This run uses the IHP SG13G2 PDK with a modified .lib file. The gates' delay, capacitance and power values were changed, so the results differ from those of the original IHP SG13G2. The other PDK files (.lef, .gds, wire RC) are unchanged.

`config.mk`:
```
export PLATFORM = ihp-sg13g2
export DESIGN_NAME = sram_sync_flat
export DESIGN_NICKNAME = d
export VERILOG_FILES = /design/src/rtl/sram_sync_if.sv /design/src/rtl/sram_sync.sv /design/src/flat_wrapper.sv
export SDC_FILE = /design/constraint.sdc
export NUM_CORES = 2
export LEC_CHECK = 0
export BUFFER_PORTS_ARGS = -buffer_cell sg13g2_buf_1
export CAP_MARGIN = 5
export CELL_PAD_IN_SITES_DETAIL_PLACEMENT = 0
export CELL_PAD_IN_SITES_GLOBAL_PLACEMENT = 1
export CORE_ASPECT_RATIO = 1.2
export CORE_UTILIZATION = 50
export CTS_CLUSTER_DIAMETER = 50
export CTS_CLUSTER_SIZE = 5
export DETAILED_ROUTE_END_ITERATION = 10
export LIB_FILES = /design/modified/sg13g2_stdcell_typ_1p20V_25C.lib
export MAX_ROUTING_LAYER = Metal4
export PLACE_DENSITY_LB_ADDON = 0.1
export SYNTH_ARGS = -nofsm -noshare
export SYNTH_HDL_FRONTEND = slang
export SYNTH_SLANG_ARGS = --single-unit
export TNS_END_PERCENT = 30
```
`constraint.sdc`:
```
create_clock -name clock -period 4.3 [get_ports clock]
set_clock_uncertainty 0.15 [all_clocks]
set_input_delay 0.215 -clock clock [delete_from_list [all_inputs] [get_ports clock]]
set_output_delay 0.215 -clock clock [all_outputs]
set_load 0.02 [all_outputs]
```
`src/rtl/sram_sync_if.sv`:
```
// Request/response bundle for sram_sync. parity_error exists only when
// SRAM_SYNC_PARITY_EN is defined.
interface sram_sync_if #(
  parameter int DATA_WIDTH = 16,
  parameter int ADDR_WIDTH = 8
);
  logic                    request_valid;
  logic                    request_ready;
  logic                    request_write;
  logic [ADDR_WIDTH-1:0]   address;
  logic [DATA_WIDTH-1:0]   write_data;
  logic [DATA_WIDTH/8-1:0] byte_enable;
  logic                    read_valid;
  logic [DATA_WIDTH-1:0]   read_data;
  logic                    clear_busy;
`ifdef SRAM_SYNC_PARITY_EN
  logic                    parity_error;

  modport master (
    output request_valid, request_write, address, write_data, byte_enable,
    input  request_ready, read_valid, read_data, clear_busy, parity_error
  );
  modport slave (
    input  request_valid, request_write, address, write_data, byte_enable,
    output request_ready, read_valid, read_data, clear_busy, parity_error
  );
`else
  modport master (
    output request_valid, request_write, address, write_data, byte_enable,
    input  request_ready, read_valid, read_data, clear_busy
  );
  modport slave (
    input  request_valid, request_write, address, write_data, byte_enable,
    output request_ready, read_valid, read_data, clear_busy
  );
`endif
endinterface

```
`src/rtl/sram_sync.sv`:
```
// Single-port synchronous SRAM with byte enables and a post-reset clear sweep.
// Optional per-byte even parity with SRAM_SYNC_PARITY_EN.
module sram_sync #(
  parameter int                    DATA_WIDTH  = 16,
  parameter int                    ADDR_WIDTH  = 8,
  parameter int                    RAM_DEPTH   = 256,
  parameter logic [DATA_WIDTH-1:0] CLEAR_VALUE = '0
) (
  input  logic       clock,
  input  logic       reset,
  sram_sync_if.slave bus
);
  localparam int NB    = DATA_WIDTH / 8;
  localparam int IDX_W = (RAM_DEPTH > 1) ? $clog2(RAM_DEPTH) : 1;
`ifdef SRAM_SYNC_PARITY_EN
  localparam int MEM_W = DATA_WIDTH + NB;
`else
  localparam int MEM_W = DATA_WIDTH;
`endif
  localparam logic [IDX_W-1:0]    LAST_IDX = IDX_W'(RAM_DEPTH - 1);
  localparam logic [ADDR_WIDTH:0] DEPTH_L  = (ADDR_WIDTH + 1)'(RAM_DEPTH);

  typedef enum logic {CLEAR, READY} state_t;

  function automatic logic [NB-1:0] byte_parity(input logic [DATA_WIDTH-1:0] d);
    logic [NB-1:0] p;
    p = '0;
    for (int b = 0; b < NB; b++) p[b] = ^d[8*b +: 8];
    return p;
  endfunction

  function automatic logic [MEM_W-1:0] encode(input logic [DATA_WIDTH-1:0] d);
`ifdef SRAM_SYNC_PARITY_EN
    return {byte_parity(d), d};
`else
    return d;
`endif
  endfunction

  localparam logic [MEM_W-1:0] CLEAR_WORD = encode(CLEAR_VALUE);

  logic [MEM_W-1:0]      r_mem [RAM_DEPTH];
  state_t                r_state;
  logic [IDX_W-1:0]      r_sweep;
  logic                  r_ready;
  logic                  r_busy;
  logic                  r_rvalid;
  logic [DATA_WIDTH-1:0] r_rdata;

  logic                  w_accept;
  logic                  w_in_range;
  logic [IDX_W-1:0]      w_idx;
  logic [MEM_W-1:0]      w_rd_word;

  assign w_accept   = bus.request_valid & r_ready;
  assign w_in_range = ({1'b0, bus.address} < DEPTH_L);
  assign w_idx      = bus.address[IDX_W-1:0];
  assign w_rd_word  = r_mem[w_idx];

  // Storage has no reset; the sweep is what initialises it.
  always_ff @(posedge clock) begin
    if (!reset) begin
      if (r_state == CLEAR) begin
        r_mem[r_sweep] <= CLEAR_WORD;
      end else if (w_accept && bus.request_write && w_in_range) begin
        for (int b = 0; b < NB; b++) begin
          if (bus.byte_enable[b]) begin
            r_mem[w_idx][8*b +: 8] <= bus.write_data[8*b +: 8];
`ifdef SRAM_SYNC_PARITY_EN
            r_mem[w_idx][DATA_WIDTH+b] <= ^bus.write_data[8*b +: 8];
`endif
          end
        end
      end
    end
  end

`ifdef SRAM_SYNC_PARITY_EN
  logic r_perr;
  logic w_perr;

  // Any byte whose stored bits plus parity bit come out odd is corrupt.
  assign w_perr = |(byte_parity(w_rd_word[DATA_WIDTH-1:0]) ^ w_rd_word[MEM_W-1:DATA_WIDTH]);

  always_ff @(posedge clock) begin
    if (reset)
      r_perr <= 1'b0;
    else
      r_perr <= w_accept && !bus.request_write && w_in_range && w_perr;
  end

  assign bus.parity_error = r_perr;
`endif

  always_ff @(posedge clock) begin
    if (reset) begin
      r_state  <= CLEAR;
      r_sweep  <= '0;
      r_ready  <= 1'b0;
      r_busy   <= 1'b1;
      r_rvalid <= 1'b0;
      r_rdata  <= '0;
    end else begin
      r_rvalid <= 1'b0;
      case (r_state)
        CLEAR: begin
          if (r_sweep == LAST_IDX) begin
            r_state <= READY;
            r_ready <= 1'b1;
            r_busy  <= 1'b0;
            r_sweep <= '0;
          end else begin
            r_sweep <= r_sweep + 1'b1;
          end
        end
        READY: begin
          if (w_accept && !bus.request_write) begin
            r_rvalid <= 1'b1;
            r_rdata  <= w_in_range ? w_rd_word[DATA_WIDTH-1:0] : '0;
          end
        end
        default: r_state <= CLEAR;
      endcase
    end
  end

  assign bus.request_ready = r_ready;
  assign bus.clear_busy    = r_busy;
  assign bus.read_valid    = r_rvalid;
  assign bus.read_data     = r_rdata;
endmodule

```
`src/flat_wrapper.sv`:
```
// flat-port wrapper written by rule: the top's interface ports become plain ports
module sram_sync_flat 
#(
  parameter int                    DATA_WIDTH  = 16,
  parameter int                    ADDR_WIDTH  = 8,
  parameter int                    RAM_DEPTH   = 256,
  parameter logic [DATA_WIDTH-1:0] CLEAR_VALUE = '0
)
  (clock, reset, bus_request_valid, bus_request_write, bus_address, bus_write_data, bus_byte_enable, bus_request_ready, bus_read_valid, bus_read_data, bus_clear_busy);
  sram_sync_if #(.DATA_WIDTH(DATA_WIDTH), .ADDR_WIDTH(ADDR_WIDTH)) bus_i ();
  input  logic clock;
  input  logic reset;
  input wire logic [$bits(bus_i.request_valid)-1:0] bus_request_valid;
  input wire logic [$bits(bus_i.request_write)-1:0] bus_request_write;
  input wire logic [$bits(bus_i.address)-1:0] bus_address;
  input wire logic [$bits(bus_i.write_data)-1:0] bus_write_data;
  input wire logic [$bits(bus_i.byte_enable)-1:0] bus_byte_enable;
  output wire logic [$bits(bus_i.request_ready)-1:0] bus_request_ready;
  output wire logic [$bits(bus_i.read_valid)-1:0] bus_read_valid;
  output wire logic [$bits(bus_i.read_data)-1:0] bus_read_data;
  output wire logic [$bits(bus_i.clear_busy)-1:0] bus_clear_busy;
  assign bus_i.request_valid = bus_request_valid;
  assign bus_i.request_write = bus_request_write;
  assign bus_i.address = bus_address;
  assign bus_i.write_data = bus_write_data;
  assign bus_i.byte_enable = bus_byte_enable;
  assign bus_request_ready = bus_i.request_ready;
  assign bus_read_valid = bus_i.read_valid;
  assign bus_read_data = bus_i.read_data;
  assign bus_clear_busy = bus_i.clear_busy;
  sram_sync #(.DATA_WIDTH(DATA_WIDTH), .ADDR_WIDTH(ADDR_WIDTH), .RAM_DEPTH(RAM_DEPTH), .CLEAR_VALUE(CLEAR_VALUE)) u_core (.clock(clock), .reset(reset), .bus(bus_i));
endmodule
```
`ihp-sg13g2_excerpts/config.mk`:
```
# Excerpt of ihp-sg13g2/config.mk
# A value set with ?= is a default, which the design's own settings replace.
export DONT_USE_CELLS += \
sg13g2_lgcp_1 \
sg13g2_sighold \
sg13g2_slgcp_1 \
sg13g2_dfrbp_2
export MIN_ROUTING_LAYER    ?= Metal2
export MAX_ROUTING_LAYER    ?= Metal5
```
`ihp-sg13g2_excerpts/tech.lef`:
```
# Excerpt of ihp-sg13g2/lef/sg13g2_tech.lef
LAYER Metal2
  TYPE ROUTING ;
  DIRECTION VERTICAL ;
  PITCH 0.48 ;
  WIDTH 0.20 ;
END Metal2
LAYER Metal3
  TYPE ROUTING ;
  DIRECTION HORIZONTAL ;
  PITCH 0.42 ;
  WIDTH 0.20 ;
END Metal3
LAYER Metal4
  TYPE ROUTING ;
  DIRECTION VERTICAL ;
  PITCH 0.48 ;
  WIDTH 0.20 ;
END Metal4
LAYER Metal5
  TYPE ROUTING ;
  DIRECTION HORIZONTAL ;
  PITCH 0.42 ;
  WIDTH 0.20 ;
END Metal5
# Excerpt of ihp-sg13g2/lef/sg13g2_stdcell.lef
SITE CoreSite
  CLASS CORE ;
  SIZE 0.48 BY 3.78 ;
END CoreSite
```
`ihp-sg13g2_excerpts/setRC.tcl`:
```
# Excerpt of ihp-sg13g2/setRC.tcl
# kohm/um and pF/um, for estimates until the routed wires are extracted.
set_layer_rc -layer Metal2 -resistance 2.53519E-03 -capacitance 1.69121E-04
set_layer_rc -layer Metal3 -resistance 1.54329E-03 -capacitance 1.82832E-04
set_layer_rc -layer Metal4 -resistance 6.31424E-04 -capacitance 1.66454E-04
set_layer_rc -layer Metal5 -resistance 6.84051E-04 -capacitance 8.57431E-05
set_wire_rc -signal -resistance 2.07259E-03 -capacitance 1.73072E-04
set_wire_rc -clock -resistance 2.48603E-03 -capacitance 1.44812E-04
```
`ihp-sg13g2_excerpts/modified/cells.lib`:
```
/* Modified .lib (not the original IHP SG13G2 values) */
/* An excerpt, not the whole library; the values are the modified ones that the flow read. Cells:
   for some kinds of gate, the type with the most instances after synthesis. Some cells of the worst
   setup path after layout are included. Some of that path's arcs have their delay table, with only
   the index points near the path's slews and loads. Where several tables fit an arc's edges, the
   slowest sets its delay; tables that set no delay on this path are left out. The other tables are
   samples, cut to their first index points. Other cells, attributes and tables are omitted. */
/* /design/modified/sg13g2_stdcell_typ_1p20V_25C.lib (modified) */
library (sg13g2_stdcell_typ_1p20V_25C) {
  delay_model : table_lookup;
  capacitive_load_unit (1,pf);
  leakage_power_unit : "1pW";
  time_unit : "1ns";
  voltage_unit : "1V";
  nom_voltage : 1.2;
  power_lut_template (POWER_7x7ds1) {
    variable_1 : input_transition_time;
    variable_2 : total_output_net_capacitance;
  }
  lu_table_template (TIMING_DELAY_7x7ds1) {
    variable_1 : input_net_transition;
    variable_2 : total_output_net_capacitance;
  }
  power_lut_template (passive_POWER_7x1ds1) {
    variable_1 : input_transition_time;
  }
  cell (sg13g2_a22oi_1) {
    area : 10.8486;
    cell_leakage_power : 269.398;
    pin (Y) {
      direction : "output";
      function : "!((A1*A2)+(B1*B2))";
      timing () {
        related_pin : "A1";
        timing_sense : negative_unate;
        timing_type : combinational;
        cell_rise (TIMING_DELAY_7x7ds1) {
          index_1 ("0.0186, 0.0966");
          index_2 ("0.001, 0.0234");
          values ( \
            "0.091928, 0.315435", \
            "0.139448, 0.372055" \
          );
        }
      }
    }
    pin (A1) {
      direction : "input";
      capacitance : 0.00363122;
    }
    pin (A2) {
      direction : "input";
      capacitance : 0.00362196;
    }
    pin (B1) {
      direction : "input";
      capacitance : 0.00355431;
    }
    pin (B2) {
      direction : "input";
      capacitance : 0.00352801;
    }
  }
  cell (sg13g2_and2_1) {
    area : 9.072;
    cell_leakage_power : 243.57;
    pin (X) {
      direction : "output";
      function : "(A*B)";
      timing () {
        related_pin : "A";
        timing_sense : positive_unate;
        timing_type : combinational;
        cell_rise (TIMING_DELAY_7x7ds1) {
          index_1 ("0.0186, 0.0966");
          index_2 ("0.001, 0.0234");
          values ( \
            "0.0716013, 0.145889", \
            "0.106366, 0.181705" \
          );
        }
      }
    }
    pin (A) {
      direction : "input";
      capacitance : 0.00330533;
    }
    pin (B) {
      direction : "input";
      capacitance : 0.00329696;
    }
  }
  cell (sg13g2_buf_2) {
    area : 9.072;
    cell_leakage_power : 539.189;
    pin (X) {
      direction : "output";
      function : "A";
      internal_power () {
        related_pin : "A";
        rise_power (POWER_7x7ds1) {
          index_1 ("0.0186, 0.0966");
          index_2 ("0.001, 0.0468, 0.078");
          values ( \
            "0.0136961, 0.015086, 0.0151086", \
            "0.0133228, 0.01436, 0.0147028" \
          );
        }
      }
    }
    pin (A) {
      direction : "input";
      capacitance : 0.00235733;
    }
  }
  cell (sg13g2_buf_8) {
    area : 23.5872;
    pin (X) {
      direction : "output";
      function : "A";
      timing () {
        related_pin : "A";
        timing_sense : positive_unate;
        timing_type : combinational;
        cell_rise (TIMING_DELAY_7x7ds1) {
          index_1 ("0.0186, 0.0966, 0.174");
          index_2 ("0.001, 0.1872");
          values ( \
            "0.0921862, 0.212373", \
            "0.15457, 0.276697", \
            "0.195155, 0.320522" \
          );
        }
      }
    }
    pin (A) {
      direction : "input";
      capacitance : 0.0077092;
    }
  }
  cell (sg13g2_dfrbpq_1) {
    area : 48.9888;
    cell_leakage_power : 878.088;
    pin (Q) {
      direction : "output";
      function : "IQ";
      timing () {
        related_pin : "CLK";
        timing_sense : non_unate;
        timing_type : rising_edge;
        cell_rise (TIMING_DELAY_7x7ds1) {
          index_1 ("0.0186, 0.0966, 0.174");
          index_2 ("0.039, 0.0648");
          values ( \
            "0.333739, 0.424295", \
            "0.381949, 0.472054", \
            "0.414125, 0.504217" \
          );
        }
      }
    }
    pin (CLK) {
      direction : "input";
      capacitance : 0.00254811;
      internal_power () {
        rise_power (passive_POWER_7x1ds1) {
          index_1 ("0.0186, 0.0966");
          values ( \
            "0.012041, 0.0116199" \
          );
        }
      }
    }
    pin (D) {
      direction : "input";
      capacitance : 0.00130605;
    }
    pin (RESET_B) {
      direction : "input";
      capacitance : 0.00467973;
    }
    ff (IQ,IQN) {
      clear : "RESET_B'";
      clocked_on : "CLK";
      next_state : "D";
    }
  }
  cell (sg13g2_inv_1) {
    area : 5.4432;
    cell_leakage_power : 164.438;
    pin (Y) {
      direction : "output";
      function : "!(A)";
      timing () {
        related_pin : "A";
        timing_sense : negative_unate;
        timing_type : combinational;
        cell_rise (TIMING_DELAY_7x7ds1) {
          index_1 ("0.0186, 0.0966");
          index_2 ("0.001, 0.0234");
          values ( \
            "0.0304358, 0.125647", \
            "0.0589534, 0.188521" \
          );
        }
      }
    }
    pin (A) {
      direction : "input";
      capacitance : 0.00341227;
    }
  }
  cell (sg13g2_mux2_1) {
    area : 18.144;
    cell_leakage_power : 603.531;
    pin (X) {
      direction : "output";
      function : "(!S*A0)+(S*A1)";
      timing () {
        related_pin : "S";
        timing_sense : negative_unate;
        timing_type : combinational;
        when : "(A0 * !A1)";
        cell_fall (TIMING_DELAY_7x7ds1) {
          index_1 ("0.3294, 0.6408, 1.263");
          index_2 ("0.001, 0.0234");
          values ( \
            "0.340149, 0.44044", \
            "0.407994, 0.508321", \
            "0.501962, 0.603381" \
          );
        }
      }
      internal_power () {
        related_pin : "S";
        rise_power (POWER_7x7ds1) {
          index_1 ("0.0186, 0.0966");
          index_2 ("0.001, 0.0234");
          values ( \
            "0.0116183, 0.0121054", \
            "0.0115014, 0.0119638" \
          );
        }
      }
    }
    pin (A0) {
      direction : "input";
      capacitance : 0.00247469;
    }
    pin (A1) {
      direction : "input";
      capacitance : 0.0025673;
    }
    pin (S) {
      direction : "input";
      capacitance : 0.00449478;
    }
  }
  cell (sg13g2_nand2_1) {
    area : 7.2576;
    cell_leakage_power : 124.306;
    pin (Y) {
      direction : "output";
      function : "!(A*B)";
    }
    pin (A) {
      direction : "input";
      capacitance : 0.00363627;
    }
    pin (B) {
      direction : "input";
      capacitance : 0.00375243;
    }
  }
  cell (sg13g2_nand2_2) {
    area : 10.8864;
    pin (Y) {
      direction : "output";
      function : "!(A*B)";
      timing () {
        related_pin : "B";
        timing_sense : negative_unate;
        timing_type : combinational;
        cell_fall (TIMING_DELAY_7x7ds1) {
          index_1 ("0.174, 0.3294");
          index_2 ("0.078, 0.1296");
          values ( \
            "0.440569, 0.621004", \
            "0.538143, 0.730437" \
          );
        }
      }
    }
    pin (A) {
      direction : "input";
      capacitance : 0.00704544;
    }
    pin (B) {
      direction : "input";
      capacitance : 0.00719854;
    }
  }
  cell (sg13g2_nor2_1) {
    area : 7.2576;
    cell_leakage_power : 186.578;
    pin (Y) {
      direction : "output";
      function : "!(A+B)";
    }
    pin (A) {
      direction : "input";
      capacitance : 0.00377044;
    }
    pin (B) {
      direction : "input";
      capacitance : 0.00361963;
    }
  }
  cell (sg13g2_nor2_2) {
    area : 10.8864;
    pin (Y) {
      direction : "output";
      function : "!(A+B)";
      timing () {
        related_pin : "A";
        timing_sense : negative_unate;
        timing_type : combinational;
        cell_rise (TIMING_DELAY_7x7ds1) {
          index_1 ("0.3294, 0.6408, 1.263");
          index_2 ("0.039, 0.0648");
          values ( \
            "0.420194, 0.55773", \
            "0.536461, 0.699918", \
            "0.696318, 0.909462" \
          );
        }
      }
    }
    pin (A) {
      direction : "input";
      capacitance : 0.00719612;
    }
    pin (B) {
      direction : "input";
      capacitance : 0.00694936;
    }
  }
  cell (sg13g2_o21ai_1) {
    area : 9.072;
    cell_leakage_power : 273.542;
    pin (Y) {
      direction : "output";
      function : "!((A1+A2)*B1)";
      timing () {
        related_pin : "A1";
        timing_sense : negative_unate;
        timing_type : combinational;
        cell_rise (TIMING_DELAY_7x7ds1) {
          index_1 ("0.0186, 0.0966");
          index_2 ("0.001, 0.0234, 0.039");
          values ( \
            "0.0761993, 0.254935, 0.377322", \
            "0.108697, 0.291876, 0.414586" \
          );
        }
      }
    }
    pin (A1) {
      direction : "input";
      capacitance : 0.00320297;
    }
    pin (A2) {
      direction : "input";
      capacitance : 0.00317357;
    }
    pin (B1) {
      direction : "input";
      capacitance : 0.00304915;
    }
  }
  cell (sg13g2_or2_1) {
    area : 9.072;
    cell_leakage_power : 264.258;
    pin (X) {
      direction : "output";
      function : "(A+B)";
      timing () {
        related_pin : "A";
        timing_sense : positive_unate;
        timing_type : combinational;
        cell_rise (TIMING_DELAY_7x7ds1) {
          index_1 ("0.0186, 0.0966, 0.174");
          index_2 ("0.001, 0.0234, 0.039");
          values ( \
            "0.069331, 0.150479, 0.203902", \
            "0.115042, 0.196834, 0.250322", \
            "0.144521, 0.227383, 0.28082" \
          );
        }
      }
    }
    pin (A) {
      direction : "input";
      capacitance : 0.00214781;
    }
    pin (B) {
      direction : "input";
      capacitance : 0.00199849;
    }
  }
  cell (sg13g2_tiehi) {
    area : 7.2576;
    cell_leakage_power : 103.358;
    pin (L_HI) {
      direction : "output";
      function : "1";
    }
  }
  cell (sg13g2_xnor2_1) {
    area : 14.5152;
    cell_leakage_power : 329.156;
    pin (Y) {
      direction : "output";
      function : "!(A^B)";
      timing () {
        related_pin : "A";
        timing_sense : non_unate;
        timing_type : combinational;
        cell_rise (TIMING_DELAY_7x7ds1) {
          index_1 ("0.0186, 0.0966");
          index_2 ("0.001, 0.0234, 0.039");
          values ( \
            "0.084314, 0.288943, 0.428338", \
            "0.127004, 0.338804, 0.478762" \
          );
        }
      }
    }
    pin (A) {
      direction : "input";
      capacitance : 0.0053407;
    }
    pin (B) {
      direction : "input";
      capacitance : 0.00483389;
    }
  }
}
```
(results with the modified .lib)
# After elaboration in Yosys (flattened, before gate mapping)
# Memory sizes are Yosys's and may differ from the RTL's. A register that Yosys moved wholly into a read port is not among the register bits.
# Index checks and enable logic that the tools add are counted.
dict set report word_totals {
  output_inout_bits 19
  ff_bits 12
  ramBits 4096
  n_memories 1
  in_bits 30
  wordCells 37
}
# name depth word_bits rd rd_clocked_by_memory_dff write_ports line_no
set memory_table {}
lappend memory_table {u_core.r_mem 256 16 1 1 1 sram_sync.sv:42} ;# logic [MEM_W-1:0] r_mem [RAM_DEPTH];
dict set report classes {
  n_reduce_logical 7
  n_mux 20
  n_bitwise 2
  addsub 1
  eq_ne 1
}
# op count
set ops {}
lappend ops {{2-to-1 mux 1 bit} 16}
lappend ops {{2-to-1 mux 16 bit} 1}
lappend ops {{2-to-1 mux 8 bit} 2}
lappend ops {{OR reduction 16 bit} 1}
lappend ops {{adder 8 x 1 -> 8 bit, second input constant} 1}
lappend ops {{== test 8 bit, second input constant} 1}
lappend ops {{AND reduction 2 bit} 2}
lappend ops {{logical AND 1 bit} 2}
lappend ops {{2-to-1 mux 2 bit} 1}
lappend ops {{OR reduction 2 bit} 1}
lappend ops {{bitwise AND 1 bit} 1}
lappend ops {{logical NOT 1 bit} 1}
lappend ops {{inverter 1 bit} 1}

# Depth between registers and ports, before layout
dict set report logic_depth {
  word_depth 8
  ltp_mapped 16
  mapped_depth_nobuf 9
}

# Worst setup path before layout
# OpenSTA, ideal clock, no wires.
dict set report synth_path {
  path_kind {flip-flop to flip-flop}
  start {register u_core.r_state}
  end {memory u_core.r_mem[187][7] in the netlist's numbering}
  required_ps 3987
  arrival_ps 2953
  path_buffers 8
  stages_incl_launch_ff 16
  slack_ps 1034
  path_cell_list {dfrbpq_1 -> buf_8 -> nand3_1 -> buf_4 -> nor4_2 -> buf_8 -> mux2_1 -> buf_8 -> or2_1 -> buf_4 -> or2_1 -> buf_8 -> buf_8 -> nor2_1 -> buf_4 -> mux2_1}
}
dict set report synth_between {
  elab_chain_cells 5
  elab_cells_between_ends 13
  classes_between {12 x mux; 1 x reduce/logical}
}
# item line_no
set synth_rtl {}
lappend synth_rtl {{from (decl)} sram_sync.sv:43} ;# state_t r_state;
lappend synth_rtl {{from (signal assigned)} sram_sync.sv:97} ;# r_state <= CLEAR;
lappend synth_rtl {{from (signal assigned)} sram_sync.sv:108} ;# r_state <= READY;
lappend synth_rtl {{from (signal assigned)} sram_sync.sv:122} ;# default: r_state <= CLEAR;
lappend synth_rtl {{2-to-1 mux 1 bit} sram_sync.sv:63} ;# if (r_state == CLEAR) begin
lappend synth_rtl {{2-to-1 mux 1 bit} sram_sync.sv:62} ;# if (!reset) begin
lappend synth_rtl {{2-to-1 mux 1 bit (implied by the code)} sram_sync.sv:68} ;# r_mem[w_idx][8*b +: 8] <= bus.write_data[8*b +: 8];
lappend synth_rtl {{OR reduction 16 bit (no line)} --}
lappend synth_rtl {{2-to-1 mux 16 bit (no line), or another cell as far along} --}
lappend synth_rtl {{to (decl)} sram_sync.sv:42}
# Parallel ways exist; a longest one is shown, timed or not.

# Worst setup path in the final report
dict set report layout_path {
  start {register u_core.r_state}
  end {memory u_core.r_mem[127][12] in the netlist's numbering}
}
# The elaborated chain is that of the path after synthesis.

# Use of the excerpt's cells after synthesis
# lib_cell count total_area_um2
set synth_cell_usage {}
lappend synth_cell_usage {mux2_1 4314 78273.2}
lappend synth_cell_usage {dfrbpq_1 4124 202029.8}
lappend synth_cell_usage {buf_2 686 6223.4}
lappend synth_cell_usage {nand2_1 394 2859.5}
lappend synth_cell_usage {nor2_1 274 1988.6}
lappend synth_cell_usage {o21ai_1 159 1442.4}
lappend synth_cell_usage {buf_8 145 3420.1}
lappend synth_cell_usage {nand2_2 142 1545.9}
lappend synth_cell_usage {a22oi_1 116 1258.4}
lappend synth_cell_usage {nor2_2 107 1164.8}
lappend synth_cell_usage {and2_1 59 535.2}
lappend synth_cell_usage {or2_1 22 199.6}
lappend synth_cell_usage {inv_1 16 87.1}
lappend synth_cell_usage {xnor2_1 4 58.1}
lappend synth_cell_usage {tiehi 1 7.3}
lappend synth_cell_usage {{types not in the excerpt (26)} 2436 56761.7}
lappend synth_cell_usage {total 12999 357855.2}

# Worst setup path after layout, arc by arc
# Loads are pin plus wire capacitance. Wire resistance can move a delay away from a plain table lookup.
dict set report layout_path_start {
  path_kind {flip-flop to flip-flop}
  launch_clk_at_ns 1.0368
}
# lib_cell pins edge_in_out wire_delay_in_ns input_transition_ns fanout output_load_pF cell_delay_ns
set layout_path_arcs {}
lappend layout_path_arcs {dfrbpq_1 {CLK to Q} {rise to rise} 0.0000 0.0382 5 0.0444 0.3644}
lappend layout_path_arcs {nand3_1 {A to Y} {rise to fall} 0.0011 0.2328 2 0.0131 0.3107}
lappend layout_path_arcs {nor4_2 {B to Y} {fall to rise} 0.0001 0.2608 1 0.0032 0.2888}
lappend layout_path_arcs {buf_2 {A to X} {rise to rise} 0.0000 0.1784 2 0.0250 0.2586}
lappend layout_path_arcs {buf_8 {A to X} {rise to rise} 0.0007 0.1066 8 0.0665 0.2021}
lappend layout_path_arcs {buf_8 {A to X} {rise to rise} 0.0013 0.0785 8 0.0409 0.1658}
lappend layout_path_arcs {buf_1 {A to X} {rise to rise} 0.0008 0.0576 5 0.0210 0.2063}
lappend layout_path_arcs {nand3_1 {A to Y} {rise to fall} 0.0001 0.1531 2 0.0145 0.2890}
lappend layout_path_arcs {nand2_2 {A to Y} {fall to rise} 0.0002 0.3142 4 0.0355 0.2791}
lappend layout_path_arcs {nand2_2 {B to Y} {rise to fall} 0.0003 0.2378 6 0.0798 0.4836}
lappend layout_path_arcs {nor2_2 {A to Y} {fall to rise} 0.0057 0.5181 8 0.0599 0.6140}
lappend layout_path_arcs {mux2_1 {S to X} {rise to fall} 0.0011 0.5172 1 0.0021 0.3860}
dict set report layout_capture {
  arrival_ns 4.8969
  required_ns 5.0221
  slack_ns 0.1253
}

(results with the modified .lib)
==> key figures <==
GRT
  – Total grt overflow: 0
  – Initial antenna violation count: 33
  – First-pass GRT wire length: 1213000 um
  – Largest net degree at the start of global routing: 17
  – GRT Resource Usage Total: 0.1966
  – Vias in the first global route: 129655

Layout
  – Syn-to-layout area delta: 28.11%
  – Fraction of layout cells with a size suffix above 1: 0.1565
  – Nets: 19390
  – Commonest cells after routing, fill and taps aside: mux2_1 (4314), dfrbpq_1 (4124), tiehi (4124)
  – Final std cells w/o fill: 19485
  – Most common cell after layout, fill and taps aside: mux2_1
  – Finished Cell Area: 0.4585 sq mm

Worst setup path
  – Worst Path Arrival: 4.90 ns
  – CP required: 5.02 ns
  – Crit path max-delay cell type: nor2_2
  – CP Class: flip-flop to flip-flop
  – Worst r2r src: u_core.r_state$_SDFF_PP0_
  – Worst Setup SP: u_core.r_state$_SDFF_PP0_
  – Cell count of the worst reg-to-reg path: 11
  – WP buf/inv: 4
  – Levels on crit path: 11
  – CP peak stage delay: 0.61 ns
  – Crit path launch type: flip-flop
  – Crit path max fanout: 8
  – CP Cell Sequence: nand3_1 > nor4_2 > buf_2 > buf_8 > buf_8 > buf_1 > nand3_1 > nand2_2 > nand2_2 > nor2_2 > mux2_1
  – Crit end category: flip-flop
  – CP delay by family, top: simple AND/OR/NAND/NOR gates

Outcome
  – Status: finished, violations left
  – Failing checks: fanout limit

Yosys
  – Netlist cell types: 41
  – YS warnings: 1
  – Synthesized area per cell: 27.53 sq um
  – Synth area leader: dfrbpq_1
  – Sequential fraction of the synthesis area: 0.5646
  – Synthesized area: 0.3579 sq mm
  – Cells after Synth: 12999
  – Yosys top cell area share: 0.5646
  – Top cells by area, synth: dfrbpq_1 (56%), mux2_1 (22%), mux4_1 (11%)
  – Most used DFF post-synth: dfrbpq_1
  – #FFs+latches synth: 4124

Timing
  – Fin. Hold Viols: 0
  – Hold slack final: 0.2822 ns
  – Minimum clock period: 4.175 ns
  – Slew Viols, Final: 0
  – Final Setup Violations: 0
  – Crit share post-route: 0.9709
  – Worst Max-Slew Pin Slew: 1.173 ns
  – Max Clock Freq: 239.5 MHz
  – RSZ-0062 raised after global routing: false
  – Crit path setup slack, layout: 0.1253 ns
  – Max-fanout violation count: 7
  – Slew headroom: 0.5324

Power
  – Int Power: 110.5 mW
  – Pwr Density: 275.1 mW/mm^2
  – LEAKAGE: 39430 nW
  – Worst VDD drop: 11870 uV
  – Seq pwr share: 0.447
  – Switch share: 0.1235
  – Clock power frac: 0.523
  – Switch Pwr: 15.58 mW
  – Combinational share of power: 0.029

Worst hold path
  – Worst Min Path Start: u_core.r_mem[62][9]$_DFFE_PP_
  – Hold WC Path Type: flip-flop to flip-flop
  – Worst hold path stage count: 1

Clock tree
  – CTS root buf: buf_16
  – CTS buffer count: 1038
  – CTS tree: built
  – CTS Sinks: 4124
  – Clk slew on worst S/H paths: 0.04 ns
  – CTS max path bufs: 5
  – CTS H-Tree Depth: 7
  – Clk Latency, worst-skew pair: 1.04 ns

Routing
  – Via count: 121465
  – Final wirelength: 881200 um
  – DR vias/cell: 6.234
  – Initial DRC Count: 7404
  – ANT nets after route: 0
  – Initial DRT Pass Iterations: 5
  – Residual DRC count: 0
  – Average routed wire per standard cell: 45.22 um

Floorplan
  – Chip Height: 961.8 um
  – DIE AREA: 0.7764 sq mm
  – Initial Utilization: 0.5027
  – Taps Inserted: 0
  – Core Region: 0.7119 sq mm
  – Row count: 244
  – Die width: 807.3 um
  – I/O pin count: 49

Placement
  – Final HPWL DP: 665100 um
  – IO buf count: 48
  – DP Area: 0.4078 sq mm
  – Gpl congestion: 0.5984
  – DP Worst Slack: -0.9306 ns
  – Placed cell count: 18295

Run
  – Number of max-cap violations: 0
## path summary, 6_finish.rpt
check | end | slack, ns
min reg2reg | u_core.r_mem[62][9]$_DFFE_PP_ | 0.28
max reg2reg | u_core.r_mem[127][12]$_DFFE_PP_ | 0.13
max | u_core.r_mem[127][12]$_DFFE_PP_ | 0.13
min | u_core.r_mem[62][9]$_DFFE_PP_ | 0.28
## sequential cells by signal, summed over array words and instances, names as in the netlist
register	flops
u_core.bus.clear_busy	1
u_core.bus.read_data	16
u_core.bus.read_valid	1
u_core.bus.request_ready	1
u_core.r_mem	4096
u_core.r_state	1
u_core.r_sweep	8
## metrics by stage
| stage | TNS [ns] | total power [mW] | util |
|---|---|---|---|
| finish | 0 | 126.1 | 0.6440 |
| global route | 0 | 127.9 | 0.6440 |
| CTS | 0 | 126.0 | 0.6437 |
| detailed placement | -198.11 | 60.75 | 0.5728 |
| global placement | -173.30 | 60.76 | 0.5727 |
| floorplan | 0 | 59.59 | - |
## kinds of logic after synthesis
| kind of cell | share of synthesized area |
|---|---|
| AND/OR/NAND/NOR | 0.03606 |
| AO/OA/AOI/OAI | 0.01384 |
| other | 0.00002028 |
| flip-flops | 0.5646 |
| multiplexers | 0.3295 |
| XOR/XNOR | 0.0002839 |
| buffers and inverters | 0.05571 |
## synthesized netlist by cell type, types with 122 or more instances
cell type	instances
buf_1	122
buf_2	686
buf_4	614
buf_8	145
dfrbpq_1	4124
mux2_1	4314
mux4_1	1039
nand2_1	394
nand2_2	142
nand2b_1	135
nor2_1	274
o21ai_1	159
## cell type report
class | count | area (sq um)
clock buffer | 1142 | 50100
sequential | 4124 | 202000
tie | 4124 | 29930
antenna | 12 | 65.32
fill | 31139 | 253400
inverter | 21 | 130.6
timing repair buffer | 2773 | 40200
clock inverter | 11 | 79.83
multi-input combinational | 7278 | 135900
## power groups by stage
stage	Combinational [mW]	Clock (mW)	Sequential [mW]
final	3.71	66.0	56.4
after global routing	3.90	67.6	56.4
after CTS	3.65	66.0	56.4
after detailed placement	3.63	0	57.1
after global placement	3.63	0	57.1
after floorplan	2.46	0	57.1
## layer usage
layer   vias up  GRT usage  part of all wire  wire length (um)
Metal1    60770          -                 -                 -
Metal2    58390     0.3412              0.52            457000
Metal3     2305     0.2351              0.45            397900
Metal4        0   0.004339             0.030             26370
Metal5        -          -                 0                 0
## timing repair
action                                   CTS  global route
setup buffers                              1             5
hold buffers                              18             1
resized for setup                          3             7
endpoints found under the hold margin   2298             2
endpoints found under the setup margin   183           398
pin swaps                                  3             8
No activity file was read; power rests on OpenSTA's default activity.
